**src/rtl/cajero_pkg.sv**
```systemverilog
// Shared definitions for the cashier transaction stage: FSM state encoding,
// transaction type codes and BCD digit limits.
package cajero_pkg;

    typedef enum logic [2:0] {
        IDLE             = 3'd0,
        ESPERA_TIPO      = 3'd1,
        RECIBIENDO_MONTO = 3'd2,
        CALCULANDO       = 3'd3,
        FIN              = 3'd4
    } estado_t;

    localparam logic       TIPO_DEPOSITO = 1'b0;
    localparam logic       TIPO_RETIRO   = 1'b1;
    localparam logic [3:0] BCD_MAX       = 4'd9;

    function automatic logic digito_valido(input logic [3:0] d);
        return (d <= BCD_MAX);
    endfunction

endpackage

```
**src/rtl/acumulador_monto.sv**
```systemverilog
// Decimal amount accumulator: converts keypad BCD digits into a binary amount,
// rejecting non-BCD codes and digits beyond the configured maximum count.
module acumulador_monto #(
    parameter int MONTO_W       = 32,
    parameter int MONTO_DIGITOS = 8
) (
    input  logic               clk,
    input  logic               reset,
    input  logic               clear,
    input  logic               digito_stb,
    input  logic [3:0]         digito,
    output logic [MONTO_W-1:0] monto
);
    import cajero_pkg::*;

    localparam int CUENTA_W = $clog2(MONTO_DIGITOS + 1);

    logic [MONTO_W-1:0]  monto_r;
    logic [CUENTA_W-1:0] cuenta_r;
    logic                acepta_s;
    logic [MONTO_W-1:0]  siguiente_s;

    // Decide whether the incoming digit is taken and form monto*10 + digit.
    always_comb begin
        acepta_s    = 1'b0;
        siguiente_s = monto_r;
        if (digito_stb && digito_valido(digito) &&
            (cuenta_r < CUENTA_W'(MONTO_DIGITOS))) begin
            acepta_s    = 1'b1;
            siguiente_s = (monto_r << 3'd3) + (monto_r << 3'd1) + MONTO_W'(digito);
        end else begin
            acepta_s    = 1'b0;
            siguiente_s = monto_r;
        end
    end

    // Amount and digit-count registers; clear starts a fresh entry.
    always_ff @(posedge clk) begin
        if (reset) begin
            monto_r  <= '0;
            cuenta_r <= '0;
        end else if (clear) begin
            monto_r  <= '0;
            cuenta_r <= '0;
        end else if (acepta_s) begin
            monto_r  <= siguiente_s;
            cuenta_r <= cuenta_r + CUENTA_W'(1);
        end else begin
            monto_r  <= monto_r;
            cuenta_r <= cuenta_r;
        end
    end

    assign monto = monto_r;

endmodule

```
**src/rtl/controlador_transaccion.sv**
```systemverilog
// Transaction sequencer for the cashier: latches balance and type after PIN
// approval, collects the amount, applies one balance update and reports it.
module controlador_transaccion #(
    parameter int BALANCE_W     = 32,
    parameter int MONTO_W       = 32,
    parameter int MONTO_DIGITOS = 8
) (
    input  logic                 clk,
    input  logic                 reset,
    input  logic                 pin_ok,
    input  logic [BALANCE_W-1:0] balance_inicial,
    input  logic                 tipo_trans_stb,
    input  logic                 tipo_trans,
    input  logic                 digito_stb,
    input  logic [3:0]           digito,
    input  logic                 monto_stb,
    input  logic                 cancelar,
    output logic [BALANCE_W-1:0] balance,
    output logic                 balance_actualizado,
    output logic                 entregar_dinero,
    output logic                 fondos_insuficientes,
    output logic [MONTO_W-1:0]   monto,
    output logic                 ocupado,
    output logic                 fin
);
    import cajero_pkg::*;

    localparam int SUMA_W = ((BALANCE_W > MONTO_W) ? BALANCE_W : MONTO_W) + 1;

    estado_t              estado_r;
    logic [BALANCE_W-1:0] balance_r;
    logic                 tipo_r;
    logic                 actualizado_r;
    logic                 entregar_r;
    logic                 insuficiente_r;
    logic                 ocupado_r;
    logic                 fin_r;

    logic [MONTO_W-1:0]   monto_s;
    logic                 limpiar_s;
    logic                 digito_en_s;
    logic [SUMA_W-1:0]    balance_ext_s;
    logic [SUMA_W-1:0]    monto_ext_s;
    logic [SUMA_W-1:0]    suma_s;
    logic [BALANCE_W-1:0] deposito_s;
    logic [BALANCE_W-1:0] retiro_s;
    logic                 insuficiente_s;
    logic                 monto_cero_s;

    // Accumulator control: cancel always wins over type and digit strobes.
    always_comb begin
        limpiar_s   = 1'b0;
        digito_en_s = 1'b0;
        if (!cancelar) begin
            limpiar_s   = (estado_r == ESPERA_TIPO) && tipo_trans_stb;
            digito_en_s = (estado_r == RECIBIENDO_MONTO) && digito_stb;
        end else begin
            limpiar_s   = 1'b0;
            digito_en_s = 1'b0;
        end
    end

    acumulador_monto #(
        .MONTO_W       (MONTO_W),
        .MONTO_DIGITOS (MONTO_DIGITOS)
    ) u_acumulador (
        .clk        (clk),
        .reset      (reset),
        .clear      (limpiar_s),
        .digito_stb (digito_en_s),
        .digito     (digito),
        .monto      (monto_s)
    );

    // Balance arithmetic in a widened domain so carry and borrow are visible.
    always_comb begin
        balance_ext_s  = SUMA_W'(balance_r);
        monto_ext_s    = SUMA_W'(monto_s);
        suma_s         = balance_ext_s + monto_ext_s;
        insuficiente_s = (monto_ext_s > balance_ext_s);
        monto_cero_s   = (monto_s == '0);
        retiro_s       = BALANCE_W'(balance_ext_s - monto_ext_s);
        if (suma_s > SUMA_W'({BALANCE_W{1'b1}})) begin
            deposito_s = {BALANCE_W{1'b1}};
        end else begin
            deposito_s = BALANCE_W'(suma_s);
        end
    end

    // Transaction FSM with registered status and result pulses.
    always_ff @(posedge clk) begin
        if (reset) begin
            estado_r       <= IDLE;
            balance_r      <= '0;
            tipo_r         <= TIPO_DEPOSITO;
            actualizado_r  <= 1'b0;
            entregar_r     <= 1'b0;
            insuficiente_r <= 1'b0;
            ocupado_r      <= 1'b0;
            fin_r          <= 1'b0;
        end else begin
            actualizado_r  <= 1'b0;
            entregar_r     <= 1'b0;
            insuficiente_r <= 1'b0;
            // Status trails the state by one edge so fin follows the FIN state.
            ocupado_r      <= (estado_r != IDLE);
            fin_r          <= (estado_r == FIN);
            case (estado_r)
                IDLE: begin
                    if (pin_ok) begin
                        balance_r <= balance_inicial;
                        estado_r  <= ESPERA_TIPO;
                    end
                end
                ESPERA_TIPO: begin
                    if (cancelar) begin
                        estado_r <= FIN;
                    end else if (tipo_trans_stb) begin
                        tipo_r   <= tipo_trans;
                        estado_r <= RECIBIENDO_MONTO;
                    end
                end
                RECIBIENDO_MONTO: begin
                    if (cancelar) begin
                        estado_r <= FIN;
                    end else if (monto_stb) begin
                        estado_r <= CALCULANDO;
                    end
                end
                CALCULANDO: begin
                    if (!monto_cero_s) begin
                        if (tipo_r == TIPO_DEPOSITO) begin
                            balance_r     <= deposito_s;
                            actualizado_r <= 1'b1;
                        end else if (insuficiente_s) begin
                            insuficiente_r <= 1'b1;
                        end else begin
                            balance_r     <= retiro_s;
                            actualizado_r <= 1'b1;
                            entregar_r    <= 1'b1;
                        end
                    end
                    estado_r <= FIN;
                end
                FIN: begin
                    estado_r <= IDLE;
                end
                default: begin
                    estado_r <= IDLE;
                end
            endcase
        end
    end

    assign balance              = balance_r;
    assign balance_actualizado  = actualizado_r;
    assign entregar_dinero      = entregar_r;
    assign fondos_insuficientes = insuficiente_r;
    assign monto                = monto_s;
    assign ocupado              = ocupado_r;
    assign fin                  = fin_r;

endmodule

```
**config.mk**
```make
export PLATFORM = asap7
export DESIGN_NAME = controlador_transaccion
export DESIGN_NICKNAME = d
export VERILOG_FILES = /design/src/rtl/cajero_pkg.sv /design/src/rtl/acumulador_monto.sv /design/src/rtl/controlador_transaccion.sv
export SDC_FILE = /design/constraint.sdc
export NUM_CORES = 1
export LEC_CHECK = 0
export BUFFER_PORTS_ARGS = -buffer_cell BUFx2_ASAP7_75t_R
export CELL_PAD_IN_SITES_DETAIL_PLACEMENT = 0
export CELL_PAD_IN_SITES_GLOBAL_PLACEMENT = 1
export CORE_ASPECT_RATIO = 0.75
export CORE_UTILIZATION = 38
export CORNER = BC
export DETAILED_ROUTE_END_ITERATION = 6
export GPL_TIMING_DRIVEN = 0
export PLACE_DENSITY = 0.83
export REMOVE_ABC_BUFFERS = 1
export SKIP_CTS_REPAIR_TIMING = 1
export SYNTH_ARGS = -nofsm -noshare
export SYNTH_HDL_FRONTEND = slang
export SYNTH_SLANG_ARGS = --single-unit
```
**constraint.sdc**
```tcl
# times in ps, capacitances in fF
create_clock -name clk -period 400 [get_ports clk]
set_clock_uncertainty 10 [all_clocks]
set_input_delay 20 -clock clk [delete_from_list [all_inputs] [get_ports clk]]
set_output_delay 20 -clock clk [all_outputs]
set_load 1 [all_outputs]
```
==> metrics, run 1 <==
most common cell in the synthesized netlist=INVx1; post-layout min period=396 ps; grt ovf=0; drc violations=0; num rows=66; hold path endpoint=balance[20]; post-synthesis cell count=1,452; Clock Latency Late Sink=45 ps; required time worst endpoint=424 ps; syn_area_per_cell=0.113 um^2; status=complete, no violations; share of layout cells above drive strength 1=52.1%; Max Clock Freq=2.52 GHz; reg-to-reg critical path endpoint=balance[14]; Leakage=134 nW; Initial Utilization=38.5%; Final TNS setup=0 ps; core area=427 um^2; WS Path Type=flip-flop to flip-flop; vias=13.9k; synth unique cells=45; H-tree levels=3; Final Hold Violating Endpoints=0; crit start category=flip-flop; hold path depth=3; drt total wl=4430 um; Tot GR Track Use=9.71%; Vias per Instance=8.38; die footprint=521 um^2; worst-case clock buffer depth=2; ranking of synthesized cells by area=DFFHQNx1 14%, XNOR2x2 9.5%, MAJx2 7.3%, OA211x2 5.7%, AND2x2 5.5%; PortBufs=112; Worst Min Path Start=reset; dpl hpwl=3330 um; Worst-Margin Slew=242 ps; flip-flop and latch count after synthesis=77; Slew Viols, Final=0; global-route wire length before repair=6460 um; vias in the first global route=11.7k; DRT iter0 DRCs=376; Synth area leader=DFFHQNx1; R2R Path Start=u_acumulador.monto[0]; top-level I/O count=113; Top FF cell, synth=DFFHQNx1; mapped cell area=164 um^2; Final nets=1,568; Synth Warn #=1; sequential area share after synthesis=13.7%; Num CTS Buffers=9; Worst VDD drop=4.22 mV; Setup crit end kind=flip-flop; Relative slew margins=24.4%; root buf cell=BUFx8; asr flop ratio synth=0%; R2R cell count=15; Synth top area share=13.7%; max-cap violations=0; RSZ-0062 raised after global routing=yes; Final period util=99.0%; synth cell count leaders=112 x INVx1, 103 x AND2x2, 103 x AO21x1; clock sink count=77; routed len/inst=2.68 um; area grow syn2layout=7.17%; ANT nets after route=0; die span in y=20.0 um; WP data arrival=420 ps; PwrDens=11,300 nW/um^2; Antenna Cells=0; Worst Hold Class=primary input to flip-flop; R2R Setup Slk=4 ps; CTS tree=built; PnR worst setup slack=3.83 ps; largest net degree at the start of global routing=47; drt pass-1 iters=4; Horiz. Die Dim=26.0 um; GPL Wtd Cong=0.604; # setup viols final=0; Worst-path clk slew=14 ps; Crit Path Max Fanout=12; Place WS=-165 ps
==> cells in the final DEF, fill, tap and decap left out, drive strengths merged, types with 9 or more instances in the layout <==
master    n
XOR2     38
OR2      78
AND2    103
AND4     15
NAND2   100
MAJ      92
OR3      61
AND3     71
INV     119
NOR2     56
OAI21    36
OA211    81
AOI21    24
BUF     171
AO21    104
OA31     10
DFFHQN   77
OA21     66
AOI211    9
OA22     16
AO221    11
OR4      15
AO32     17
XNOR2    97
==> worst max-delay path by stage <==
| stage | end | depth (start not counted) | from |
|---|---|---|---|
| 2_1_floorplan | balance[13] | 5 | tipo_r |
| 3_3_place_gp | balance[2] | 5 | tipo_r |
| 3_5_place_dp | balance[2] | 5 | tipo_r |
| 4_1_cts | balance[2] | 5 | tipo_r |
| 5_1_grt | u_acumulador.monto[31] | 16 | u_acumulador.monto[0] |
| 6_report | balance[14] | 15 | u_acumulador.monto[0] |
==> sequential cells by signal (all words and copies together) (netlist names) <==
register,flops
fin,1
fondos_insuficientes,1
balance_actualizado,1
balance,32
tipo_r,1
entregar_dinero,1
estado_r,3
u_acumulador.monto,32
u_acumulador.cuenta_r,4
ocupado,1
==> through the flow <==
step	utilization [%]	cell area [um^2]	hold slack (ps)	std cells	power (mW)
after detailed placement	39.5	169	31.2	1592	1.70
final	41.2	176	0.839	1654	1.99
after floorplan	-	157	5.26	1348	1.50
after CTS	40.1	171	-17.1	1607	1.97
after global placement	39.5	169	30.8	1592	1.69
after global routing	41.2	176	0.878	1654	2.05
==> layout make-up <==
type	instances	area, um^2
repair buffers	158	12.6
clock inverters	2	0.146
clock buffers	13	2.39
inverters	117	5.26
multi-input cells	1155	129
well taps	132	3.85
flip-flops and latches	77	22.6
fillers	2169	251
==> critical path: stages, from the launching register on <==
cell	delay, ps
DFFHQNx2	56
BUFx6f	20
OR2x6	19
FAx1	21
INVx1	12
MAJx2	22
MAJx2	21
OA21x2	19
OA211x2	25
OA211x2	27
OA31x2	27
OA21x2	25
NAND2x2	12
BUFx6f	22
OA22x2	19
OA211x2	19
==> report_power, final <==
part / internal (mW) / total, mW / switching, mW / leakage [nW]
clock network: 0.160 / 0.275 / 0.115 / 2.24
registers: 0.365 / 0.468 / 0.103 / 13.2
logic: 0.644 / 1.25 / 0.606 / 119
==> logic make-up (layout without fill, tap and decap cells) <==
family | Yosys count | after routing | synth area share (%)
XOR/XNOR | 135 | 135 | 13.2
AO/OA/AOI/OAI | 403 | 404 | 28.6
buffers and inverters | 221 | 290 | 7.89
adder cells (fa/ha/maj) | 98 | 98 | 8.09
AND/OR/NAND/NOR | 518 | 518 | 28.6
flip-flops | 77 | 77 | 13.7
==> layer usage <==
metal  track usage, %  vias up  wire [um]
M4               2.58      130        467
M7                  0        -          0
M6                  0        0          6
M5               1.66        4         99
M1                  -     5189          -
M3               18.5      876       2040
M2               24.4     7663       1820
Note: power is estimated with default switching activity, not from simulation.
==> run 2, diff against run 1 <==
--- a/config.mk
+++ b/config.mk
@@ -6,7 +6,7 @@
 export NUM_CORES = 1
 export LEC_CHECK = 0
 export BUFFER_PORTS_ARGS = -buffer_cell BUFx2_ASAP7_75t_R
-export CELL_PAD_IN_SITES_DETAIL_PLACEMENT = 0
+export CELL_PAD_IN_SITES_DETAIL_PLACEMENT = 1
 export CELL_PAD_IN_SITES_GLOBAL_PLACEMENT = 1
 export CORE_ASPECT_RATIO = 0.75
 export CORE_UTILIZATION = 38
==> metrics, run 2 (same netlist as run 1, synthesis figures left out) <==
status=complete, no violations; Int Power=1.16 mW (-0.56%); ANT nets after route=0 (unchanged); multi-input logic area=129 um^2 (about the same); R2R cell count=16 (+1); top-level I/O count=113 (unchanged); non-filler cells, final=1,650 (-0.24%); sw power=0.832 mW (+0.90%); Setup crit end kind=flip-flop; required time worst endpoint=425 ps (about the same); drc violations=0 (unchanged); Placed Cells=1,592 (unchanged); GPL Wtd Cong=0.604 (unchanged); RSZ-0062 raised after global routing=yes; share of layout cells above drive strength 1=51.9% (-0.19 points); crit start category=flip-flop; Final period util=98.5% (-0.54 points); R2R Setup Slk=6 ps (+2 ps); CP cell instances=FAx1 > INVx1 > OR4x1 > OA211x2 > NAND2x2 > FAx1 > INVx1 > AO32x1 > AO21x1 > AO21x1 > AOI21x1 > OA21x2 > OA21x2 > OAI21x1 > AND3x1 > OR3x1; part of the power in combinational logic=62.6% (about the same); reg-to-reg critical path endpoint=u_acumulador.monto[31]; last element of the critical path=u_acumulador.monto[31]; worst-case clock buffer depth=2 (unchanged); DRT iter0 DRCs=406 (+8.0%); core area=427 um^2 (unchanged); Clk pwr share=13.8% (about the same); critical path's slowest cell=DFFHQNx2; Final nets=1,564 (-0.26%); post-layout min period=394 ps (-2.16 ps); Worst path depth=16 (+1); Clock Latency Late Sink=44 ps (about the same); fill cell count=2,776 (+28%); Relative slew margins=25.0% (+0.64 points); # setup viols final=0 (unchanged); Tot GR Track Use=10.2% (+0.48 points); crit path from=u_acumulador.monto[0]; Worst-Margin Slew=240 ps (-2.06 ps); R2R Path Start=u_acumulador.monto[0]; most frequent cells in the layout=132 x BUFx2, 109 x INVx1, 103 x AND2x2; Horiz. Die Dim=26.0 um (unchanged); hold path depth=4 (+1); Antenna Cells=0 (unchanged); PortBufs=112 (unchanged); sw frac=41.7% (+0.35 points); max-cap violations=0 (unchanged); Max Clock Freq=2.54 GHz (+0.55%); Reg area=22.6 um^2 (unchanged); commonest non-fill, non-tap cell in the layout=BUFx2; dpl hpwl=3520 um (+5.6%); CP Buf/Inv Count=2 (-1); PwrDens=11,400 nW/um^2 (+0.43%); H-tree levels=3 (unchanged); total power=1.99 mW (about the same); drt pass-1 iters=4 (unchanged); CP peak stage delay=57 ps (about the same); Num CTS Buffers=9 (unchanged); global-route wire length before repair=6790 um (+5.2%); CP delay by family, top=compound AO/OA/AOI/OAI gates; vias=14.0k (+1.3%); Reg power frac=23.5% (about the same); clock sink count=77 (unchanged); Initial Utilization=38.5% (unchanged); Vias per Instance=8.51 (+1.5%); Worst-path clk slew=12 ps (-2 ps); WS Path Type=flip-flop to flip-flop; grt ovf=0 (unchanged); vias in the first global route=12.4k (+6.4%); drt total wl=4630 um (+4.5%); largest net degree at the start of global routing=47 (unchanged); Leakage=133 nW (-0.88%); WP data arrival=419 ps (about the same); num rows=66 (unchanged); Final Hold Violating Endpoints=0 (unchanged); Worst Hold Class=primary input to flip-flop; die span in y=20.0 um (unchanged); root buf cell=BUFx8; routed len/inst=2.81 um (+4.8%); Crit Path Max Fanout=7 (-5); Hold WS=1.53 ps (+0.694 ps); area grow syn2layout=6.76%; die footprint=521 um^2 (unchanged); Slew Viols, Final=0 (unchanged); CTS tree=built; Worst VDD drop=4.37 mV (+3.7%)
[run 2: metrics by stage]
| stage | area, um^2 | setup WS, ps | setup TNS [ps] | util [%] |
|---|---|---|---|---|
| floorplan | 157 | -61.5 | -1328 | - |
| global placement | 169 | -161 | -4811 | 39.5 |
| detailed placement | 169 | -164 | -4966 | 39.5 |
| CTS | 171 | -156 | -4808 | 40.1 |
| global route | 175 | -9.13 | -21.7 | 41.1 |
| finish | 175 | 5.98 | 0 | 41.1 |
[run 2: power groups by stage]
stage	Clock [mW]	Sequential [mW]	Combinational [mW]
floorplan	0	0.460	1.04
global route	0.286	0.474	1.29
global placement	0	0.475	1.21
detailed placement	0	0.477	1.23
CTS	0.276	0.468	1.23
finish	0.276	0.469	1.25
[run 2: final cells by class]
class	instances	area share, %
multi-input cells	1156	73.7
flip-flops and latches	77	12.9
repair buffers	153	6.76
inverters	117	3.00
well taps	132	2.19
clock buffers	13	1.36
clock inverters	2	0.0831
[run 2: worst min-delay path: stages]
cell and delay (ps):
BUFx2 11, BUFx2 13, OAI22x1 8, AOI221x1 12
[run 2: how the worst min path moves through the flow]
stage,to,startpoint,slack (ps)
3_5_place_dp,fin,estado_r[0],32
4_1_cts,balance[23],balance_inicial[23],-17
6_report,balance[0],balance_inicial[0],2
5_1_grt,tipo_r,tipo_trans,0.02
2_1_floorplan,balance[20],reset,5
3_3_place_gp,fin,estado_r[0],31
[run 2: routing by layer]
layer / vias to the layer above / global-route usage (%) / wire length (um)
M7: - / 0 / 0
M6: 0 / 0 / 0
M5: 2 / 1.79 / 104
M4: 96 / 2.33 / 467
M3: 805 / 20.0 / 2210
M2: 7955 / 25.2 / 1850
M1: 5183 / - / -
==> run 3, diff against run 2 <==
--- a/config.mk
+++ b/config.mk
@@ -9,11 +9,11 @@
 export CELL_PAD_IN_SITES_DETAIL_PLACEMENT = 1
 export CELL_PAD_IN_SITES_GLOBAL_PLACEMENT = 1
 export CORE_ASPECT_RATIO = 0.75
-export CORE_UTILIZATION = 38
+export CORE_UTILIZATION = 43
 export CORNER = BC
 export DETAILED_ROUTE_END_ITERATION = 6
 export GPL_TIMING_DRIVEN = 0
-export PLACE_DENSITY = 0.83
+export PLACE_DENSITY = 0.91
 export REMOVE_ABC_BUFFERS = 1
 export SKIP_CTS_REPAIR_TIMING = 1
 export SYNTH_ARGS = -nofsm -noshare
==> metrics, run 3 (same netlist as run 1, synthesis figures left out) <==
Crit Path Max Fanout=8 (+1); Setup crit end kind=flip-flop; Relative slew margins=3.93% (-21 points); reg-to-reg critical path endpoint=balance[11]; required time worst endpoint=425 ps (about the same); GPL Wtd Cong=0.605 (+0.25%); WP data arrival=422 ps (+3 ps); R2R Path Start=u_acumulador.monto[0]; die footprint=465 um^2 (-11%); wl on M2=1850 um (-0.22%); hold path endpoint=balance[18]; root buf cell=BUFx8; commonest non-fill, non-tap cell in the layout=BUFx2; Finished Cell Area=175 um^2 (-0.32%); Worst VDD drop=3.99 mV (-8.6%); PortBufs=112 (unchanged); max-cap violations=0 (unchanged); violated checks=hold timing; M4 Wirelength=460 um (-1.5%); Placed Cells=1,584 (-0.50%); Vias per Instance=8.55 (+0.42%); dpl hpwl=3460 um (-1.6%); DRT iter0 DRCs=370 (-8.9%); RSZ-0062 raised after global routing=yes; Slew Viols, Final=0 (unchanged); WS Path Type=flip-flop to flip-flop; Tot GR Track Use=11.2% (+1.0 points); worst-case clock buffer depth=2 (unchanged); area grow syn2layout=6.41%; grt ovf=0 (unchanged); crit path from=u_acumulador.monto[0]; R2R Setup Slk=2 ps (-4 ps); largest net degree at the start of global routing=47 (unchanged); num rows=62 (-6.1%); die span in y=18.9 um (-5.4%); ANT nets after route=0 (unchanged); DR WL M3=2200 um (-0.50%); Worst Min Path Start=balance_inicial[18]; Hold WS=-0.623 ps (-2.16 ps); H-tree levels=3 (unchanged); post-layout min period=398 ps (+3.70 ps); Horiz. Die Dim=24.6 um (-5.5%); Antenna Cells=0 (unchanged); Final nets=1,557 (-0.45%); # setup viols final=0 (unchanged); Leakage=132 nW (-0.68%); Initial Utilization=43.6% (+5.1 points); global-route wire length before repair=6750 um (-0.59%); top-level I/O count=113 (unchanged); core area=377 um^2 (-12%); PwrDens=11,700 nW/um^2 (+2.8%); Worst Hold Class=primary input to flip-flop; non-filler cells, final=1,636 (-0.85%); vias in the first global route=12.5k (+0.28%); drt pass-1 iters=4 (unchanged); CTS tree=built; R2R cell count=15 (-1); share of layout cells above drive strength 1=51.6% (-0.32 points); Worst-Margin Slew=307 ps (+67.5 ps); Placement Cell Area=168 um^2 (-0.14%); hold path depth=4 (unchanged); Num CTS Buffers=9 (unchanged); drt total wl=4580 um (-1.1%); status=finished with violations; Clock Latency Late Sink=45 ps (about the same); drc violations=0 (unchanged); clock sink count=77 (unchanged); crit start category=flip-flop; Final Hold Violating Endpoints=1 (+1); Worst-path clk slew=13 ps (about the same); most frequent cells in the layout=131 x BUFx2, 109 x INVx1, 103 x AND2x2, 103 x AO21x1, 99 x NAND2x1; routed len/inst=2.80 um (-0.28%); vias=14.0k (-0.43%); Max Clock Freq=2.51 GHz (-0.93%); Final period util=99.4% (+0.93 points)
-- run 3: cell count changes in the layout (fill, tap and decap cells not counted), moves of 2 or more --
cell and change:
BUFx12 +3, BUFx12f -2, BUFx3 -6, BUFx6f +3, INVx3 -3
-- run 3: cell type report --
cell class / count / area, um^2
fillers: 2601 / 202
multi-input cells: 1156 / 129
flip-flops and latches: 77 / 22.7
repair buffers: 146 / 11.1
inverters: 117 / 5.25
well taps: 124 / 3.62
clock buffers: 16 / 3.05
-- run 3: worst max-delay path, cell delays in order, from the launching register on --
cell and delay (ps):
DFFHQNx2 53, BUFx3 20, OR2x2 21, FAx1 24, INVx1 12, MAJx2 22, MAJx2 21, OA21x2 19
OA211x2 25, OA211x2 27, OA31x2 27, OA21x2 25, NAND2x2 17, BUFx6f 22, OA22x2 18, OA211x2 19
-- run 3: report_power, final --
part / total, mW / switching, mW / leakage [nW] / internal (mW)
logic: 1.25 / 0.616 / 116 / 0.639
clock network: 0.320 / 0.115 / 2.78 / 0.205
registers: 0.469 / 0.104 / 13.2 / 0.365
total: 2.04 / 0.835 / 132 / 1.21
-- run 3: worst max path at each step --
stage                        endpoint  slack [ps]
after CTS                  balance[2]        -154
after global placement     balance[2]        -155
after floorplan           balance[13]         -61
after global routing      balance[11]          -3
after detailed placement   balance[2]        -158
final                     balance[11]           2
-- run 3: per-stage QoR --
step	worst slack (ps)	util (%)	TNS [ps]	power [mW]
after global routing	-3.21	46.4	-29.0	2.10
after floorplan	-61.5	-	-1328	1.50
after global placement	-155	44.7	-4591	1.68
after detailed placement	-158	44.7	-4822	1.70
after CTS	-154	45.5	-4701	2.02
final	2.28	46.4	0	2.04
-- run 3: layer usage --
metal  global-route usage, %  vias up
M1                         -     5170
M2                      28.0     7875
M3                      22.6      838
M4                      2.18       96
M5                      1.42        2
M6                         0        0
M7                         0        -
